===== config.mk =====
export PLATFORM = ihp-sg13g2
export DESIGN_NAME = ternary_neuron_acc_flat
export DESIGN_NICKNAME = d
export VERILOG_FILES = /design/src/rtl/ternary_neuron_pkg.sv /design/src/rtl/ternary_neuron_acc_if.sv /design/src/rtl/tna_threshold.sv /design/src/rtl/ternary_neuron_acc.sv /design/src/flat_wrapper.sv
export SDC_FILE = /design/constraint.sdc
export NUM_CORES = 1
export LEC_CHECK = 0
export ABC_AREA = 1
export BUFFER_PORTS_ARGS = -buffer_cell sg13g2_buf_2
export CAP_MARGIN = 10
export CORE_ASPECT_RATIO = 1.2
export CORE_MARGIN = 20
export CORE_UTILIZATION = 40
export CTS_CLUSTER_DIAMETER = 150
export DETAILED_ROUTE_END_ITERATION = 6
export GPL_TIMING_DRIVEN = 0
export PLACE_DENSITY_LB_ADDON = 0.3
export SLEW_MARGIN = 20
export SYNTH_ARGS = -nofsm -noshare
export SYNTH_HDL_FRONTEND = slang
export SYNTH_SLANG_ARGS = --single-unit

===== constraint.sdc =====
create_clock -name clk -period 1.9 [get_ports clk]
set_input_delay 0.38 -clock clk [delete_from_list [all_inputs] [get_ports clk]]
set_output_delay 0.38 -clock clk [all_outputs]
set_load 0.05 [all_outputs]

===== src/rtl/ternary_neuron_pkg.sv =====
// Shared types and constants for the ternary neuron accumulate-and-threshold stage.
package ternary_neuron_pkg;

   typedef logic [1:0] trit_t;

   localparam trit_t TRIT_POS  = 2'b01;
   localparam trit_t TRIT_NEG  = 2'b11;
   localparam trit_t TRIT_ZERO = 2'b00;

   typedef enum logic {
      ACC = 1'b0,
      OUT = 1'b1
   } tna_state_t;

   localparam int unsigned PC_W   = 5;
   localparam int unsigned PC_MAX = 18;

endpackage : ternary_neuron_pkg


===== src/rtl/ternary_neuron_acc_if.sv =====
// Popcount-beat input and ternary-result output handshakes of one ternary neuron stage.
interface ternary_neuron_acc_if #(
   parameter int unsigned ACC_W = 10
);
   import ternary_neuron_pkg::*;

   logic                    in_valid;
   logic                    in_ready;
   logic [PC_W-1:0]         pc_pos;
   logic [PC_W-1:0]         pc_neg;
   logic signed [ACC_W-1:0] th_hi;
   logic signed [ACC_W-1:0] th_lo;
   logic                    out_valid;
   logic                    out_ready;
   trit_t                   out_trit;
   logic signed [ACC_W-1:0] out_sum;

   modport master (
      output in_valid, pc_pos, pc_neg, th_hi, th_lo, out_ready,
      input  in_ready, out_valid, out_trit, out_sum
   );

   modport slave (
      input  in_valid, pc_pos, pc_neg, th_hi, th_lo, out_ready,
      output in_ready, out_valid, out_trit, out_sum
   );

endinterface : ternary_neuron_acc_if


===== src/rtl/tna_threshold.sv =====
// Combinational two-threshold compare of a signed sum into a trit; +1 wins when th_lo >= th_hi.
module tna_threshold
   import ternary_neuron_pkg::*;
#(
   parameter int unsigned W = 10
) (
   input  logic signed [W-1:0] sum_i,
   input  logic signed [W-1:0] th_hi_i,
   input  logic signed [W-1:0] th_lo_i,
   output trit_t               trit_o
);

   always_comb begin
      trit_o = TRIT_ZERO;
      if (sum_i >= th_hi_i) begin
         trit_o = TRIT_POS;
      end else if (sum_i <= th_lo_i) begin
         trit_o = TRIT_NEG;
      end
   end

endmodule : tna_threshold


===== src/rtl/ternary_neuron_acc.sv =====
// Accumulates pc_pos - pc_neg over N_BEATS beats, then thresholds the total into one trit.
// Build option: TNA_SAT_EN saturates the running sum instead of wrapping it.
module ternary_neuron_acc
   import ternary_neuron_pkg::*;
#(
   parameter int unsigned N_BEATS = 4,
   parameter int unsigned ACC_W   = 10
) (
   input logic                  clk,
   input logic                  rst,
   ternary_neuron_acc_if.slave  bus
);

   localparam int unsigned CNT_W  = (N_BEATS > 1) ? $clog2(N_BEATS) : 1;
   localparam int unsigned DIFF_W = PC_W + 1;
   localparam logic [CNT_W-1:0] LAST_BEAT = CNT_W'(N_BEATS - 1);

   tna_state_t              state_q;
   logic signed [ACC_W-1:0] acc_q;
   logic [CNT_W-1:0]        cnt_q;
   logic                    in_ready_q;
   logic                    out_valid_q;
   trit_t                   trit_q;
   logic signed [ACC_W-1:0] sum_q;

   logic signed [DIFF_W-1:0] diff_c;
   logic signed [ACC_W-1:0]  nxt_d;
   trit_t                    trit_c;

`ifdef TNA_SAT_EN
   localparam logic signed [ACC_W-1:0] SAT_MAX = {1'b0, {(ACC_W-1){1'b1}}};
   localparam logic signed [ACC_W-1:0] SAT_MIN = {1'b1, {(ACC_W-1){1'b0}}};
   logic signed [ACC_W:0] wide_c;

   // One guard bit exposes overflow; clamp to the signed range.
   always_comb begin
      diff_c = $signed({1'b0, bus.pc_pos}) - $signed({1'b0, bus.pc_neg});
      wide_c = (ACC_W+1)'(acc_q) + (ACC_W+1)'(diff_c);
      nxt_d  = wide_c[ACC_W-1:0];
      if (wide_c[ACC_W] != wide_c[ACC_W-1]) begin
         nxt_d = wide_c[ACC_W] ? SAT_MIN : SAT_MAX;
      end
   end
`else
   // Two's-complement wrap at ACC_W.
   always_comb begin
      diff_c = $signed({1'b0, bus.pc_pos}) - $signed({1'b0, bus.pc_neg});
      nxt_d  = acc_q + ACC_W'(diff_c);
   end
`endif

   tna_threshold #(
      .W (ACC_W)
   ) u_threshold (
      .sum_i   (nxt_d),
      .th_hi_i (bus.th_hi),
      .th_lo_i (bus.th_lo),
      .trit_o  (trit_c)
   );

   always_ff @(posedge clk or posedge rst) begin
      if (rst) begin
         state_q     <= ACC;
         acc_q       <= '0;
         cnt_q       <= '0;
         in_ready_q  <= 1'b1;
         out_valid_q <= 1'b0;
         trit_q      <= TRIT_ZERO;
         sum_q       <= '0;
      end else begin
         case (state_q)
            ACC: begin
               if (bus.in_valid && in_ready_q) begin
                  if (cnt_q == LAST_BEAT) begin
                     sum_q       <= nxt_d;
                     trit_q      <= trit_c;
                     acc_q       <= '0;
                     cnt_q       <= '0;
                     state_q     <= OUT;
                     in_ready_q  <= 1'b0;
                     out_valid_q <= 1'b1;
                  end else begin
                     acc_q <= nxt_d;
                     cnt_q <= cnt_q + CNT_W'(1);
                  end
               end
            end
            OUT: begin
               if (bus.out_ready) begin
                  state_q     <= ACC;
                  in_ready_q  <= 1'b1;
                  out_valid_q <= 1'b0;
               end
            end
            default: state_q <= ACC;
         endcase
      end
   end

   assign bus.in_ready  = in_ready_q;
   assign bus.out_valid = out_valid_q;
   assign bus.out_trit  = trit_q;
   assign bus.out_sum   = sum_q;

endmodule : ternary_neuron_acc


===== src/flat_wrapper.sv =====
// flat-port wrapper written by rule: the top's interface ports become plain ports
module ternary_neuron_acc_flat import ternary_neuron_pkg::*;
#(
   parameter int unsigned N_BEATS = 4,
   parameter int unsigned ACC_W   = 10
)
  (clk, rst, bus_in_valid, bus_pc_pos, bus_pc_neg, bus_th_hi, bus_th_lo, bus_out_ready, bus_in_ready, bus_out_valid, bus_out_trit, bus_out_sum);
  ternary_neuron_acc_if #(.ACC_W(ACC_W)) bus_i ();
  input logic clk;
  input logic rst;
  input wire logic [$bits(bus_i.in_valid)-1:0] bus_in_valid;
  input wire logic [$bits(bus_i.pc_pos)-1:0] bus_pc_pos;
  input wire logic [$bits(bus_i.pc_neg)-1:0] bus_pc_neg;
  input wire logic [$bits(bus_i.th_hi)-1:0] bus_th_hi;
  input wire logic [$bits(bus_i.th_lo)-1:0] bus_th_lo;
  input wire logic [$bits(bus_i.out_ready)-1:0] bus_out_ready;
  output wire logic [$bits(bus_i.in_ready)-1:0] bus_in_ready;
  output wire logic [$bits(bus_i.out_valid)-1:0] bus_out_valid;
  output wire logic [$bits(bus_i.out_trit)-1:0] bus_out_trit;
  output wire logic [$bits(bus_i.out_sum)-1:0] bus_out_sum;
  assign bus_i.in_valid = bus_in_valid;
  assign bus_i.pc_pos = bus_pc_pos;
  assign bus_i.pc_neg = bus_pc_neg;
  assign bus_i.th_hi = bus_th_hi;
  assign bus_i.th_lo = bus_th_lo;
  assign bus_i.out_ready = bus_out_ready;
  assign bus_in_ready = bus_i.in_ready;
  assign bus_out_valid = bus_i.out_valid;
  assign bus_out_trit = bus_i.out_trit;
  assign bus_out_sum = bus_i.out_sum;
  ternary_neuron_acc #(.N_BEATS(N_BEATS), .ACC_W(ACC_W)) u_core (.clk(clk), .rst(rst), .bus(bus_i));
endmodule

**Yosys cells after proc, flatten, opt, wreduce, memory -nomap -nowiden**

Index checks and enable logic that the tools add are counted.

- Register bits after elaboration: 27
- Input bits: 34
- Output and inout port bits: 14
- Word-level logic and storage cells: 37

- Add/sub/neg operators: 3
- Magnitude comparators: 2
- Equal/unequal tests: 4
- Multiplexer cells: 16
- Bitwise operators: 1
- Reductions and logical operators: 4

Operator list:

| cell | number |
|---|---|
| $add 10x6->10 | 1 |
| $ge 10x10->1 | 1 |
| $le 10x10->1 | 1 |
| $mux 10 | 1 |
| $mux 1 | 9 |
| $mux 2 | 3 |
| $pmux 1 s2 | 3 |
| $reduce_and 3->1 | 2 |
| $sub 5x5->6 | 1 |
| $ne 2x1->1 const B | 2 |
| $add 2x1->2 const B | 1 |
| $eq 2x2->1 const B | 1 |
| $ne 2x2->1 const B | 1 |
| $reduce_and 2->1 | 1 |
| $logic_and 1x1->1 | 1 |
| $not 1->1 | 1 |

**Logic depth before layout (Yosys ltp)**

Gate-level depths: netlist (run 1).

- Word-level depth: 5
- Depth in mapped cells: 27
- Gate-level depth less buffers: 27

**Hierarchy**

Synthesis (run 1) repeated with hierarchy kept, for this count alone.

- Cells, all modules: 266
- Area total of the unflattened synthesis: 3548.6 um^2

Modules (own cells, without submodules):

| module | instances | cells each | area each (um^2) | seq. area each (um^2) |
|---|---|---|---|---|
| ternary_neuron_acc | 1 | 178 | 2788.7 | 1322.7 |
| tna_threshold | 1 | 88 | 759.9 | 0.0 |

**Worst setup path before layout (run 1)**

No wires, ideal clock.

- Kind: input -> register
- Start: input port bus_pc_pos[0]
- End: register u_core.trit_q[1] (netlist: u_core.bus.out_trit[1])
- Library setup time: 0.118 ns
- Arrival time: 1.802 ns
- Required time: 1.782 ns
- Slack: -0.020 ns
- Cell stages on the path: 21
- Buffers on the path: 0
- Cell sequence: inv_2 > nand2_2 > a21oi_2 > nor2b_1 > nor3_1 > nor3_1 > nor2_1 > nand2_2 > nand2_2 > nand2_2 > nand2_2 > nand3_1 > nand2_2 > nand2_2 > nand2_2 > xnor2_1 > nand2_1 > nor2_2 > nand2b_1 > nand2_1 > nand2_1

- Longest elaborated chain between the ends: 5
- Elaborated cells on any way between the ends: 6
- Classes of those cells: add/sub: 2; order compare: 2; mux: 2

Ends and longest elaborated chain:

| element | line | RTL |
|---|---|---|
| start, declared | flat_wrapper.sv:12 | `input wire logic [$bits(bus_i.pc_pos)-1:0] bus_pc_pos;` |
| $sub 5x5->6 * | ternary_neuron_acc.sv:47 | `diff_c = $signed({1'b0, bus.pc_pos}) - $signed({1'b0, bus.pc_neg});` |
| $add 10x6->10 * | ternary_neuron_acc.sv:48 | `nxt_d = acc_q + ACC_W'(diff_c);` |
| $le 10x10->1 | tna_threshold.sv:17 | `end else if (sum_i <= th_lo_i) begin` |
| $mux 2 | tna_threshold.sv:17 |  |
| $mux 2 * | tna_threshold.sv:15 | `if (sum_i >= th_hi_i) begin` |
| end signal, assigned | ternary_neuron_acc.sv:76 | `trit_q <= trit_c;` |
| end, declared | ternary_neuron_acc.sv:23 | `trit_t trit_q;` |

Mark *: on every way between the ends. The rest lies on a longest branch, timed or not.
A chain may end at the register's enable or synchronous reset.

**Worst setup path in the final report (run 1)**

Ends and elaborated chain as after synthesis.

==> results of run 1 <==
## routing by layer
metal | track usage [%] | vias to the layer above | routed length (µm)
Metal2 | 15.0 | 835 | 4240
Metal5 | 0 | - | 0
Metal1 | - | 1069 | -
Metal3 | 7.97 | 17 | 2980
Metal4 | 0 | 0 | 60
## worst max-delay path, stage by stage
cell	delay, ns
buf_16	0.06
inv_8	0.02
nand2_2	0.07
a21oi_2	0.13
xnor2_1	0.15
nor2_1	0.06
o21ai_1	0.15
nand2_2	0.10
nand2_2	0.07
nand2_2	0.07
nand2_2	0.06
nand3_1	0.10
nand2_2	0.06
nand2_2	0.05
nand2_2	0.03
xnor2_1	0.10
buf_2	0.12
nor2b_1	0.05
nor2_2	0.08
nand2_1	0.07
nand2b_1	0.05
nand2_1	0.05
nand2_1	0.03
## flip-flops by register name, summed over array words and instances (netlist names)
register              cells
u_core.bus.in_ready       1
u_core.bus.out_valid      1
u_core.state_q            1
u_core.cnt_q              2
u_core.bus.out_trit       2
u_core.bus.out_sum       10
u_core.acc_q             10
## placed cells by master (no fill, tap or decap), types with 2 or more instances in the layout
cell type,count
nor2b_1,6
buf_8,2
nor3_2,2
a21oi_1,11
nand2_1,56
dfrbpq_1,27
nor2_1,25
xnor2_1,18
nand2_2,21
o21ai_1,16
buf_1,35
nand3b_1,2
xor2_1,3
buf_4,5
buf_2,46
inv_1,29
a21oi_2,4
a21o_1,3
nand3_1,16
or2_1,3
nor2_2,8
nor2b_2,4
nand2b_1,16
inv_2,5
## metrics by stage
step,instance area [µm²],setup WS (ns)
finish,4410,-0.128
global placement,3900,-0.351
floorplan,3470,-0.0197
global route,4410,-0.274
detailed placement,3950,-0.397
CTS,4300,-0.124
## power groups by stage
stage	combinational, µW	clock (µW)	sequential (µW)
6_report	1710	209	1230
5_1_grt	1900	232	1250
4_1_cts	1650	215	1230
3_5_place_dp	1510	0	1240
3_3_place_gp	1460	0	1230
2_1_floorplan	921	0	1420
## cell type report
cell class                 instances  area, µm²  area share (%)
buffer                             3       21.8           0.493
clock buffer                       5       72.6            1.64
clock inverter                     1       5.44           0.123
inverter                          34        207            4.69
multi-input combinational        215       2040            46.3
sequential                        27       1320            30.0
timing repair buffer              81        742            16.8
## repair_timing
action | in CTS | in global routing
endpoints found under the setup margin | 3 | 9
gates cloned | 0 | 0
setup buffers | 23 | 11
pin swaps | 16 | 26
resized for setup | 16 | 20
endpoints found under the hold margin | 0 | 0
## cell families (layout without fill, tap and decap cells)
logic type / after synthesis / in the layout / share of synthesized area, %
compound gates: 34 / 34 / 9.36
flops: 27 / 27 / 38.1
simple gates: 160 / 160 / 37.6
xor+xnor: 21 / 21 / 8.79
buf+inv: 37 / 124 / 6.12
## worst min path at each step
stage	startpoint	to	slack [ns]	cells after the start
finish	u_core.cnt_q[1]	u_core.cnt_q[1]	0.29	2
global route	u_core.cnt_q[1]	u_core.cnt_q[1]	0.30	2
CTS	u_core.cnt_q[1]	u_core.cnt_q[1]	0.29	2
detailed placement	u_core.cnt_q[1]	u_core.cnt_q[1]	0.28	2
global placement	u_core.cnt_q[1]	u_core.cnt_q[1]	0.27	2
floorplan	u_core.cnt_q[1]	u_core.cnt_q[1]	0.26	2
==> summary.md, run 1 <==
| Metric | Value |
|---|---|
| Pint | 1880 µW |
| Cell variety after synth | 21 |
| Worst-path fanout max | 4 |
| Ant. Diodes | 0 |
| Fin. max-slew vios | 0 |
| TritonCTS clock tree | built |
| Final WS setup | -0.128 ns |
| Final Hold Violating Endpoints | 0 |
| Top post-synthesis cells by count | nand2_1, nor2_1, inv_1 |
| F_max | 493 MHz |
| Vias | 1,921 |
| Leak Pwr | 0.264 µW |
| Placed insts | 334 |
| Vias in the first global route | 1,869 |
| Most numerous cell in the Yosys netlist | nand2_1 |
| Reg-to-Reg Start | u_core.acc_q[0] |
| Fin crit share | 107% |
| Global route overflow | 0 |
| Maximum clock path buffer count | 2 |
| FILL cells | 511 |
| Warnings, synthesis | 1 |
| Final net count | 401 |
| CP endpoint | u_core.bus.out_trit[1] |
| Psw | 1260 µW |
| Drt total wl | 7290 µm |
| Crit path DAT | 2.10 ns |
| Crit path launch type | input port |
| CTS buffer count | 5 |
| Period minus WS final | 2.03 ns |
| Initial Util | 41.8% |
| Yosys reg bits | 27 |
| Max-capacitance violation count | 0 |
| Core area | 0.00830 mm² |
| Nature of the critical path endpoint | register |
| WL per Instance | 19.9 µm |
| Crit Path Category | input port to register |
| FF-to-FF setup slack | 0.06 ns |
| Share of layout cells above drive strength 1 | 27.0% |
| Initial DRC Count | 51 |
| All-Layer GR Usage | 5.50% |
| Area Overhead vs Synth | 27.2% |
| Worst r2r path cells | 20 |
| Worst-margin pin slew | 0.296 ns |
| Syn Inst Count | 279 |
| R2R Path End | u_core.bus.out_trit[1] |
| FP Rows | 26 |
| Power per cell area | 714 mW/mm² |
| Largest net degree at the start of global routing | 9 |
| Post-route insts no fill | 366 |
| Worst-skew pair later-pin latency | 0.19 ns |
| Final ANT Viol Nets | 0 |
| Pins over their fanout limit | 0 |
| Final GP Congestion | 0.522 |
| Die X | 125 µm |
| Required @ worst endpoint | 1.98 ns |
| Clock Sinks | 27 |
| CTS clk-pin slew, worst paths | 0.04 ns |
| Peak supply drop | 4.69 mV |
| Vias per cell | 5.25 |
| Sequential share of the synthesized area | 38.1% |
| RSZ-0062 raised after global routing | yes |
| Hold WC Path Type | register to register |
| Global-route wire length before repair | 11,100 µm |
| Reg power frac | 39.0% |
| Final setup viols | 2 |
| Setup TNS | -0.226 ns |
| Crit path from | bus_pc_pos[0] |
| H-tree Lvls | 2 |
| Half-perimeter wire length after detailed placement | 5780 µm |
| Tapcells | 0 |
| DR DRC count | 0 |
| Clock share of power | 6.6% |
| Die ar. | 0.0178 mm² |
| Max_slew headroom | 88.2% |
| Switch share | 40.2% |
| Clock Root Buffer | buf_4 |
| Die H | 142 µm |
| Netlist Area Pre-Place | 0.00347 mm² |
| WHS | 0.288 ns |
| Failing checks | setup timing |
| Hold_buf cts | 0 |
| Total design power | 3150 µW |
| IO Pins | 48 |
| DRT Pass-1 Iters | 6 |
| Synth area leaders | dfrbpq_1, nand2_1, xnor2_1 |
| Finished Core Util | 53.1% |
| Post-synth top area cell | dfrbpq_1 |
| Skew final | 0.00434 ns |
| Initial antenna violation count | 0 |
| Comb pwr share | 54.3% |
| Synth Area per Inst | 12.4 µm² |
| Area share of the largest cell type after synthesis | 38.1% |
| Top FF cell, synth | dfrbpq_1 |
| Synth Net Count | 313 |
| Status | finished with violations |
| I/O Buffers | 47 |
(Power assumes the default switching activity.)
==> run 2, diff against run 1 <==
--- a/config.mk
+++ b/config.mk
@@ -5,8 +5,7 @@
 export SDC_FILE = /design/constraint.sdc
 export NUM_CORES = 1
 export LEC_CHECK = 0
-export ABC_AREA = 1
-export BUFFER_PORTS_ARGS = -buffer_cell sg13g2_buf_2
+export BUFFER_PORTS_ARGS = -buffer_cell sg13g2_buf_4
 export CAP_MARGIN = 10
 export CORE_ASPECT_RATIO = 1.2
 export CORE_MARGIN = 20
==> summary.md, run 2 <==
| Metric | Value |
|---|---|
| Status | finished with violations |
| Failing checks | setup timing |
| Ant. Diodes | 0 |
| Area share of the largest cell type after synthesis | 30.3% |
| Worst-margin pin slew | 0.363 ns |
| Core area | 0.0104 mm² |
| All-Layer GR Usage | 6.32% |
| CTS buffer count | 5 |
| Final setup viols | 12 |
| Complex-gate fraction of the synthesized area | 21.5% |
| Switch share | 39.2% |
| F_max | 390 MHz |
| Worst-path fanout max | 4 |
| Finished Core Util | 59.1% |
| Largest net degree at the start of global routing | 9 |
| Initial Util | 41.9% |
| Die H | 154 µm |
| Synth area leaders | dfrbpq_1, o21ai_1, nand2_1 |
| Fin crit share | 135% |
| Vias | 2,818 |
| Post-route design area | 0.00616 mm² |
| Pins over their fanout limit | 0 |
| Final Hold Violating Endpoints | 0 |
| Tapcells | 0 |
| Clock Sinks | 27 |
| Total design power | 3720 µW |
| WL per Instance | 21.1 µm |
| Clock Root Buffer | buf_4 |
| TritonCTS clock tree | built |
| CP peak stage delay | 0.28 ns |
| Most numerous cell in the Yosys netlist | nand2_1 |
| RSZ-0062 raised after global routing | yes |
| Post-synthesis xor/xnor area fraction | 7.99% |
| Largest family of logic cells by synthesized area | simple AND/OR/NAND/NOR gates |
| I/O Buffers | 46 |
| Final WS setup | -0.663 ns |
| Post-synthesis simple-gate area fraction | 31.6% |
| Most common cell after layout, fill and taps aside | buf_1 |
| Required @ worst endpoint | 1.95 ns |
| Reg power frac | 33.5% |
| Max-capacitance violation count | 0 |
| H-tree Lvls | 2 |
| Share of layout cells above drive strength 1 | 22.8% |
| Drt total wl | 10,200 µm |
| Half-perimeter wire length after detailed placement | 7300 µm |
| Period minus WS final | 2.56 ns |
| Comb pwr share | 60.7% |
| Initial antenna violation count | 0 |
| Fin. max-slew vios | 0 |
| Most frequent cell on the critical path | buf_1 |
| DRT Pass-1 Iters | 4 |
| Syn Inst Count | 333 |
| Worst-skew pair later-pin latency | 0.20 ns |
| Power per cell area | 604 mW/mm² |
| Final ANT Viol Nets | 0 |
| FILL cells | 583 |
| Synth Area per Inst | 13.1 µm² |
| IO Pins | 48 |
| Peak supply drop | 4.04 mV |
| CP cell instances | buf_16 -> buf_16 -> buf_16 -> nor2b_2 -> buf_1 -> a21oi_2 -> a221oi_1 -> nor2_2 -> buf_1 -> and3_1 -> buf_1 -> o21ai_1 -> nand4_1 -> buf_1 -> xnor2_1 -> o21ai_1 -> o21ai_1 -> a221oi_1 -> buf_2 -> nor3_1 -> a221oi_1 |
| Crit path DAT | 2.62 ns |
| Skew final | 0.00726 ns |
| Clock share of power | 5.9% |
| Area Overhead vs Synth | 41.2% |
| Warnings, synthesis | 1 |
| Crit path launch type | input port |
| FP Rows | 29 |
| Global route overflow | 0 |
| Global-route wire length before repair | 15,500 µm |
| Synth Net Count | 367 |
| Fraction of synthesized area in multiplexers | 2.91% |
| DP Worst Slack | -1.24 ns |
| Initial DRC Count | 168 |
| Crit path max-delay cell type | a221oi_1 |
| Nature of the critical path endpoint | register |
| Final GP Congestion | 0.484 |
| Max_slew headroom | 85.5% |
| Vias per cell | 5.85 |
| Maximum clock path buffer count | 2 |
| Crit Path Category | input port to register |
| Die X | 135 µm |
| Area of the multi-input gates | 0.00291 mm² |
| FF+latch area | 0.00132 mm² |
| CTS clk-pin slew, worst paths | 0.04 ns |
| Leak Pwr | 0.308 µW |
| Netlist Area Pre-Place | 0.00436 mm² |
| Cell variety after synth | 31 |
| Die ar. | 0.0209 mm² |
| Most frequent cells in the layout | buf_1, buf_4, nand2_1, o21ai_1, dfrbpq_1 |
| Sequential share of the synthesized area | 30.3% |
| Area after DPL | 0.00519 mm² |
| Vias in the first global route | 2,585 |
| Hold WC Path Type | register to register |
| Top FF cell, synth | dfrbpq_1 |
| DR DRC count | 0 |
| Post-synth top area cell | dfrbpq_1 |
| Top post-synthesis cells by count | nand2_1, o21ai_1, dfrbpq_1 |
| Psw | 1460 µW |
| Pint | 2260 µW |
| Final net count | 517 |
| Yosys reg bits | 27 |
run 2: through the flow:
stage	TNS, ns	cells	hold WS [ns]
2_1_floorplan	-2.25	333	0.260
3_5_place_dp	-9.78	393	0.278
5_1_grt	-5.98	482	0.302
4_1_cts	-2.21	444	0.292
6_report	-4.39	482	0.288
3_3_place_gp	-7.24	379	0.271
run 2: metal layers:
metal | global-route usage, % | routed length [µm] | vias to the layer above
Metal1 | - | - | 1505
Metal2 | 16.5 | 5640 | 1228
Metal3 | 9.54 | 4110 | 85
Metal4 | 0 | 423 | 0
Metal5 | 0 | 0 | -
run 2: power groups by stage:
stage	clock, µW	sequential, µW	combinational (µW)
3_3_place_gp	0	1250	1710
4_1_cts	223	1250	2030
6_report	218	1250	2260
2_1_floorplan	0	1410	1120
3_5_place_dp	0	1260	1770
5_1_grt	244	1260	2450
run 2: worst paths after layout:
kind	depth (start not counted)	startpoint	slack, ns	endpoint
worst max-delay path	21	bus_pc_pos[0]	-0.66	u_core.bus.out_trit[0]
max in group asynchronous	5	rst	0.76	u_core.bus.out_sum[4]
worst min-delay path	2	u_core.bus.out_sum[4]	0.29	u_core.bus.out_sum[4]
min in group asynchronous	3	rst	0.59	u_core.cnt_q[1]
worst max register to register	17	u_core.acc_q[0]	-0.44	u_core.bus.out_trit[1]
worst min register to register	2	u_core.bus.out_sum[4]	0.29	u_core.bus.out_sum[4]
run 2: layout make-up:
class                           count  area share (%)
Clock buffer                        5            1.18
Inverter                           21            1.86
Clock inverter                      1          0.0884
Sequential cell                    27            21.5
Buffer                             12            3.15
Multi-Input combinational cell    272            47.3
Timing Repair Buffer              144            24.9
run 2: worst max-delay path, delay by kind of cell:
kind | cells | cell delay [ns]
AOI/OAI and AO/OA | 7 | 0.89
xor gates and xnor gates | 1 | 0.14
and+or+nand+nor | 5 | 0.49
buffers and inverters | 8 | 0.69
run 2: cells by family after synthesis:
| logic type | count (synthesis) |
|---|---|
| multiplexers | 7 |
| AO/OA/AOI/OAI | 90 |
| flip-flops | 27 |
| AND/OR/NAND/NOR | 151 |
| buffers and inverters | 34 |
| XOR/XNOR | 24 |
run 2: what timing repair did:
| item | in CTS | in global routing |
|---|---|---|
| pin swaps | 30 | 28 |
| setup buffers | 46 | 53 |
| resized for setup | 27 | 20 |
| setup endpoints to repair | 14 | 12 |
| hold buffers | 0 | 0 |
==> run 3, diff against run 2 <==
--- a/config.mk
+++ b/config.mk
@@ -7,9 +7,11 @@
 export LEC_CHECK = 0
 export BUFFER_PORTS_ARGS = -buffer_cell sg13g2_buf_4
 export CAP_MARGIN = 10
+export CELL_PAD_IN_SITES_DETAIL_PLACEMENT = 1
+export CELL_PAD_IN_SITES_GLOBAL_PLACEMENT = 2
 export CORE_ASPECT_RATIO = 1.2
 export CORE_MARGIN = 20
-export CORE_UTILIZATION = 40
+export CORE_UTILIZATION = 32
 export CTS_CLUSTER_DIAMETER = 150
 export DETAILED_ROUTE_END_ITERATION = 6
 export GPL_TIMING_DRIVEN = 0
==> summary.md, run 3 (synthesis gave the netlist of run 2 again) <==
| Metric | Value |
|---|---|
| Global route overflow | 0 |
| FF-to-FF setup slack | -0.45 ns |
| Reg power frac | 32.8% |
| WL per Instance | 24.5 µm |
| Clock share of power | 5.8% |
| Core area | 0.0132 mm² |
| Initial antenna violation count | 0 |
| Leak Pwr | 0.437 µW |
| IO Pins | 48 |
| Metal4 routed WL | 167 µm |
| Area Overhead vs Synth | 41.2% |
| CTS buffer count | 5 |
| Final net count | 498 |
| Crit path DAT | 2.55 ns |
| Pint | 2330 µW |
| Vias | 2,748 |
| Crit Path Category | input port to register |
| Clock Sinks | 27 |
| Die X | 147 µm |
| Power per cell area | 622 mW/mm² |
| Hold WC Path Type | register to register |
| CTS clk-pin slew, worst paths | 0.05 ns |
| Final GP Congestion | 0.499 |
| Reg-to-Reg Start | u_core.acc_q[0] |
| Initial DRC Count | 87 |
| Final ANT Viol Nets | 0 |
| All-Layer GR Usage | 6.50% |
| H-tree Lvls | 2 |
| Skew final | 0.00388 ns |
| Hold endpoint | u_core.bus.out_sum[0] |
| Finished Core Util | 46.6% |
| Die H | 168 µm |
| Die ar. | 0.0246 mm² |
| Area after DPL | 0.00519 mm² |
| Worst-margin pin slew | 0.354 ns |
| Crit path launch type | input port |
| FP Rows | 33 |
| Fin. max-slew vios | 0 |
| Pins over their fanout limit | 0 |
| R2R Path End | u_core.bus.out_trit[0] |
| Status | finished with violations |
| Post-route insts no fill | 463 |
| Largest net degree at the start of global routing | 9 |
| Ant. Diodes | 0 |
| DR DRC count | 0 |
| Final WS setup | -0.589 ns |
| DP Worst Slack | -1.47 ns |
| Vias in the first global route | 2,940 |
| Fin crit share | 131% |
| Psw | 1500 µW |
| Vias per cell | 5.94 |
| Worst Hold Path Cells | 2 |
| Switch share | 39.1% |
| Tapcells | 0 |
| Maximum clock path buffer count | 2 |
| Final setup viols | 11 |
| Max_slew headroom | 85.9% |
| Global-route wire length before repair | 18,600 µm |
| Metal3 wire len | 4460 µm |
| Clock Root Buffer | buf_4 |
| FILL cells | 971 |
| RSZ-0062 raised after global routing | yes |
| Nature of the critical path endpoint | register |
| Drt total wl | 11,400 µm |
| Final Hold Violating Endpoints | 0 |
| Half-perimeter wire length after detailed placement | 8640 µm |
| DRT Pass-1 Iters | 4 |
| Post-route design area | 0.00616 mm² |
| F_max | 402 MHz |
| Max-capacitance violation count | 0 |
| Hold Startpoint | u_core.bus.out_sum[0] |
| Worst r2r path cells | 19 |
| Share of layout cells above drive strength 1 | 26.6% |
| Required @ worst endpoint | 1.96 ns |
| DRT Metal2 WL | 6730 µm |
| Failing checks | setup timing |
| Comb pwr share | 61.4% |
| Worst-skew pair later-pin latency | 0.20 ns |
| Period minus WS final | 2.49 ns |
| I/O Buffers | 46 |
| Most frequent cells in the layout | buf_4, buf_1, nand2_1, o21ai_1, dfrbpq_1 |
| Peak supply drop | 5.06 mV |
| Initial Util | 33.0% |
| Worst-path fanout max | 5 |
| TritonCTS clock tree | built |
| Placed insts | 393 |
==> run 3: power groups by stage <==
| stage | clock [µW] | sequential [µW] | combinational, µW |
|---|---|---|---|
| detailed placement | 0 | 1270 | 1840 |
| CTS | 227 | 1260 | 2240 |
| floorplan | 0 | 1410 | 1120 |
| global placement | 0 | 1260 | 1770 |
| finish | 224 | 1250 | 2350 |
| global route | 246 | 1280 | 2580 |
==> run 3: routing by layer <==
metal	part of all wire, %	global-route usage (%)	vias up
Metal1	-	-	1464
Metal2	59	18.0	1256
Metal3	39	8.89	28
Metal4	1.5	0.262	0
Metal5	0	0	-
==> run 3: worst max path at each step <==
| stage | startpoint | endpoint | slack (ns) |
|---|---|---|---|
| after floorplan | bus_pc_pos[1] | u_core.bus.out_trit[1] | -0.62 |
| after global placement | bus_pc_pos[1] | u_core.bus.out_trit[1] | -1.29 |
| after detailed placement | bus_pc_pos[0] | u_core.bus.out_trit[0] | -1.47 |
| after CTS | bus_pc_neg[1] | u_core.bus.out_trit[0] | -0.54 |
| after global routing | bus_pc_pos[1] | u_core.bus.out_trit[0] | -0.77 |
| final | bus_pc_pos[1] | u_core.bus.out_trit[0] | -0.59 |
==> run 3: layout make-up <==
type,count,area (µm²),area share [%]
Buffer,12,194,3.15
Clock buffer,5,72.6,1.18
Clock inverter,1,5.44,0.0884
Inverter,21,114,1.86
Multi-Input combinational cell,272,2950,47.8
Sequential cell,27,1320,21.5
Timing Repair Buffer,125,1500,24.4
==> run 3: repair_timing <==
action	CTS	global route
setup buffers	67	9
gates resized for setup	40	20
pin swaps	44	26
endpoints found under the setup margin	16	14
hold endpoints to repair	0	0
hold buffers	0	0
==> run 3: per-stage QoR <==
step           total power, µW  hold slack, ns  TNS (ns)
4_1_cts                   3720           0.295     -1.89
3_5_place_dp              3100           0.278    -11.71
2_1_floorplan             2530           0.260     -2.25
6_report                  3830           0.292     -1.90
3_3_place_gp              3030           0.275     -9.39
5_1_grt                   4100           0.312     -3.93
==> run 3: critical path, stage by stage <==
cell and delay [ns]:
buf_16 0.06, xor2_1 0.14, buf_1 0.10, o21ai_1 0.09
nand4_1 0.14, o21ai_1 0.17, buf_2 0.12, nand3_1 0.11
buf_2 0.14, buf_1 0.08, a22oi_1 0.11, nor2_2 0.08
buf_8 0.08, a21o_1 0.10, a22oi_1 0.10, o21ai_1 0.10
a221oi_1 0.13, buf_2 0.13, nor3_2 0.04, a221oi_1 0.14
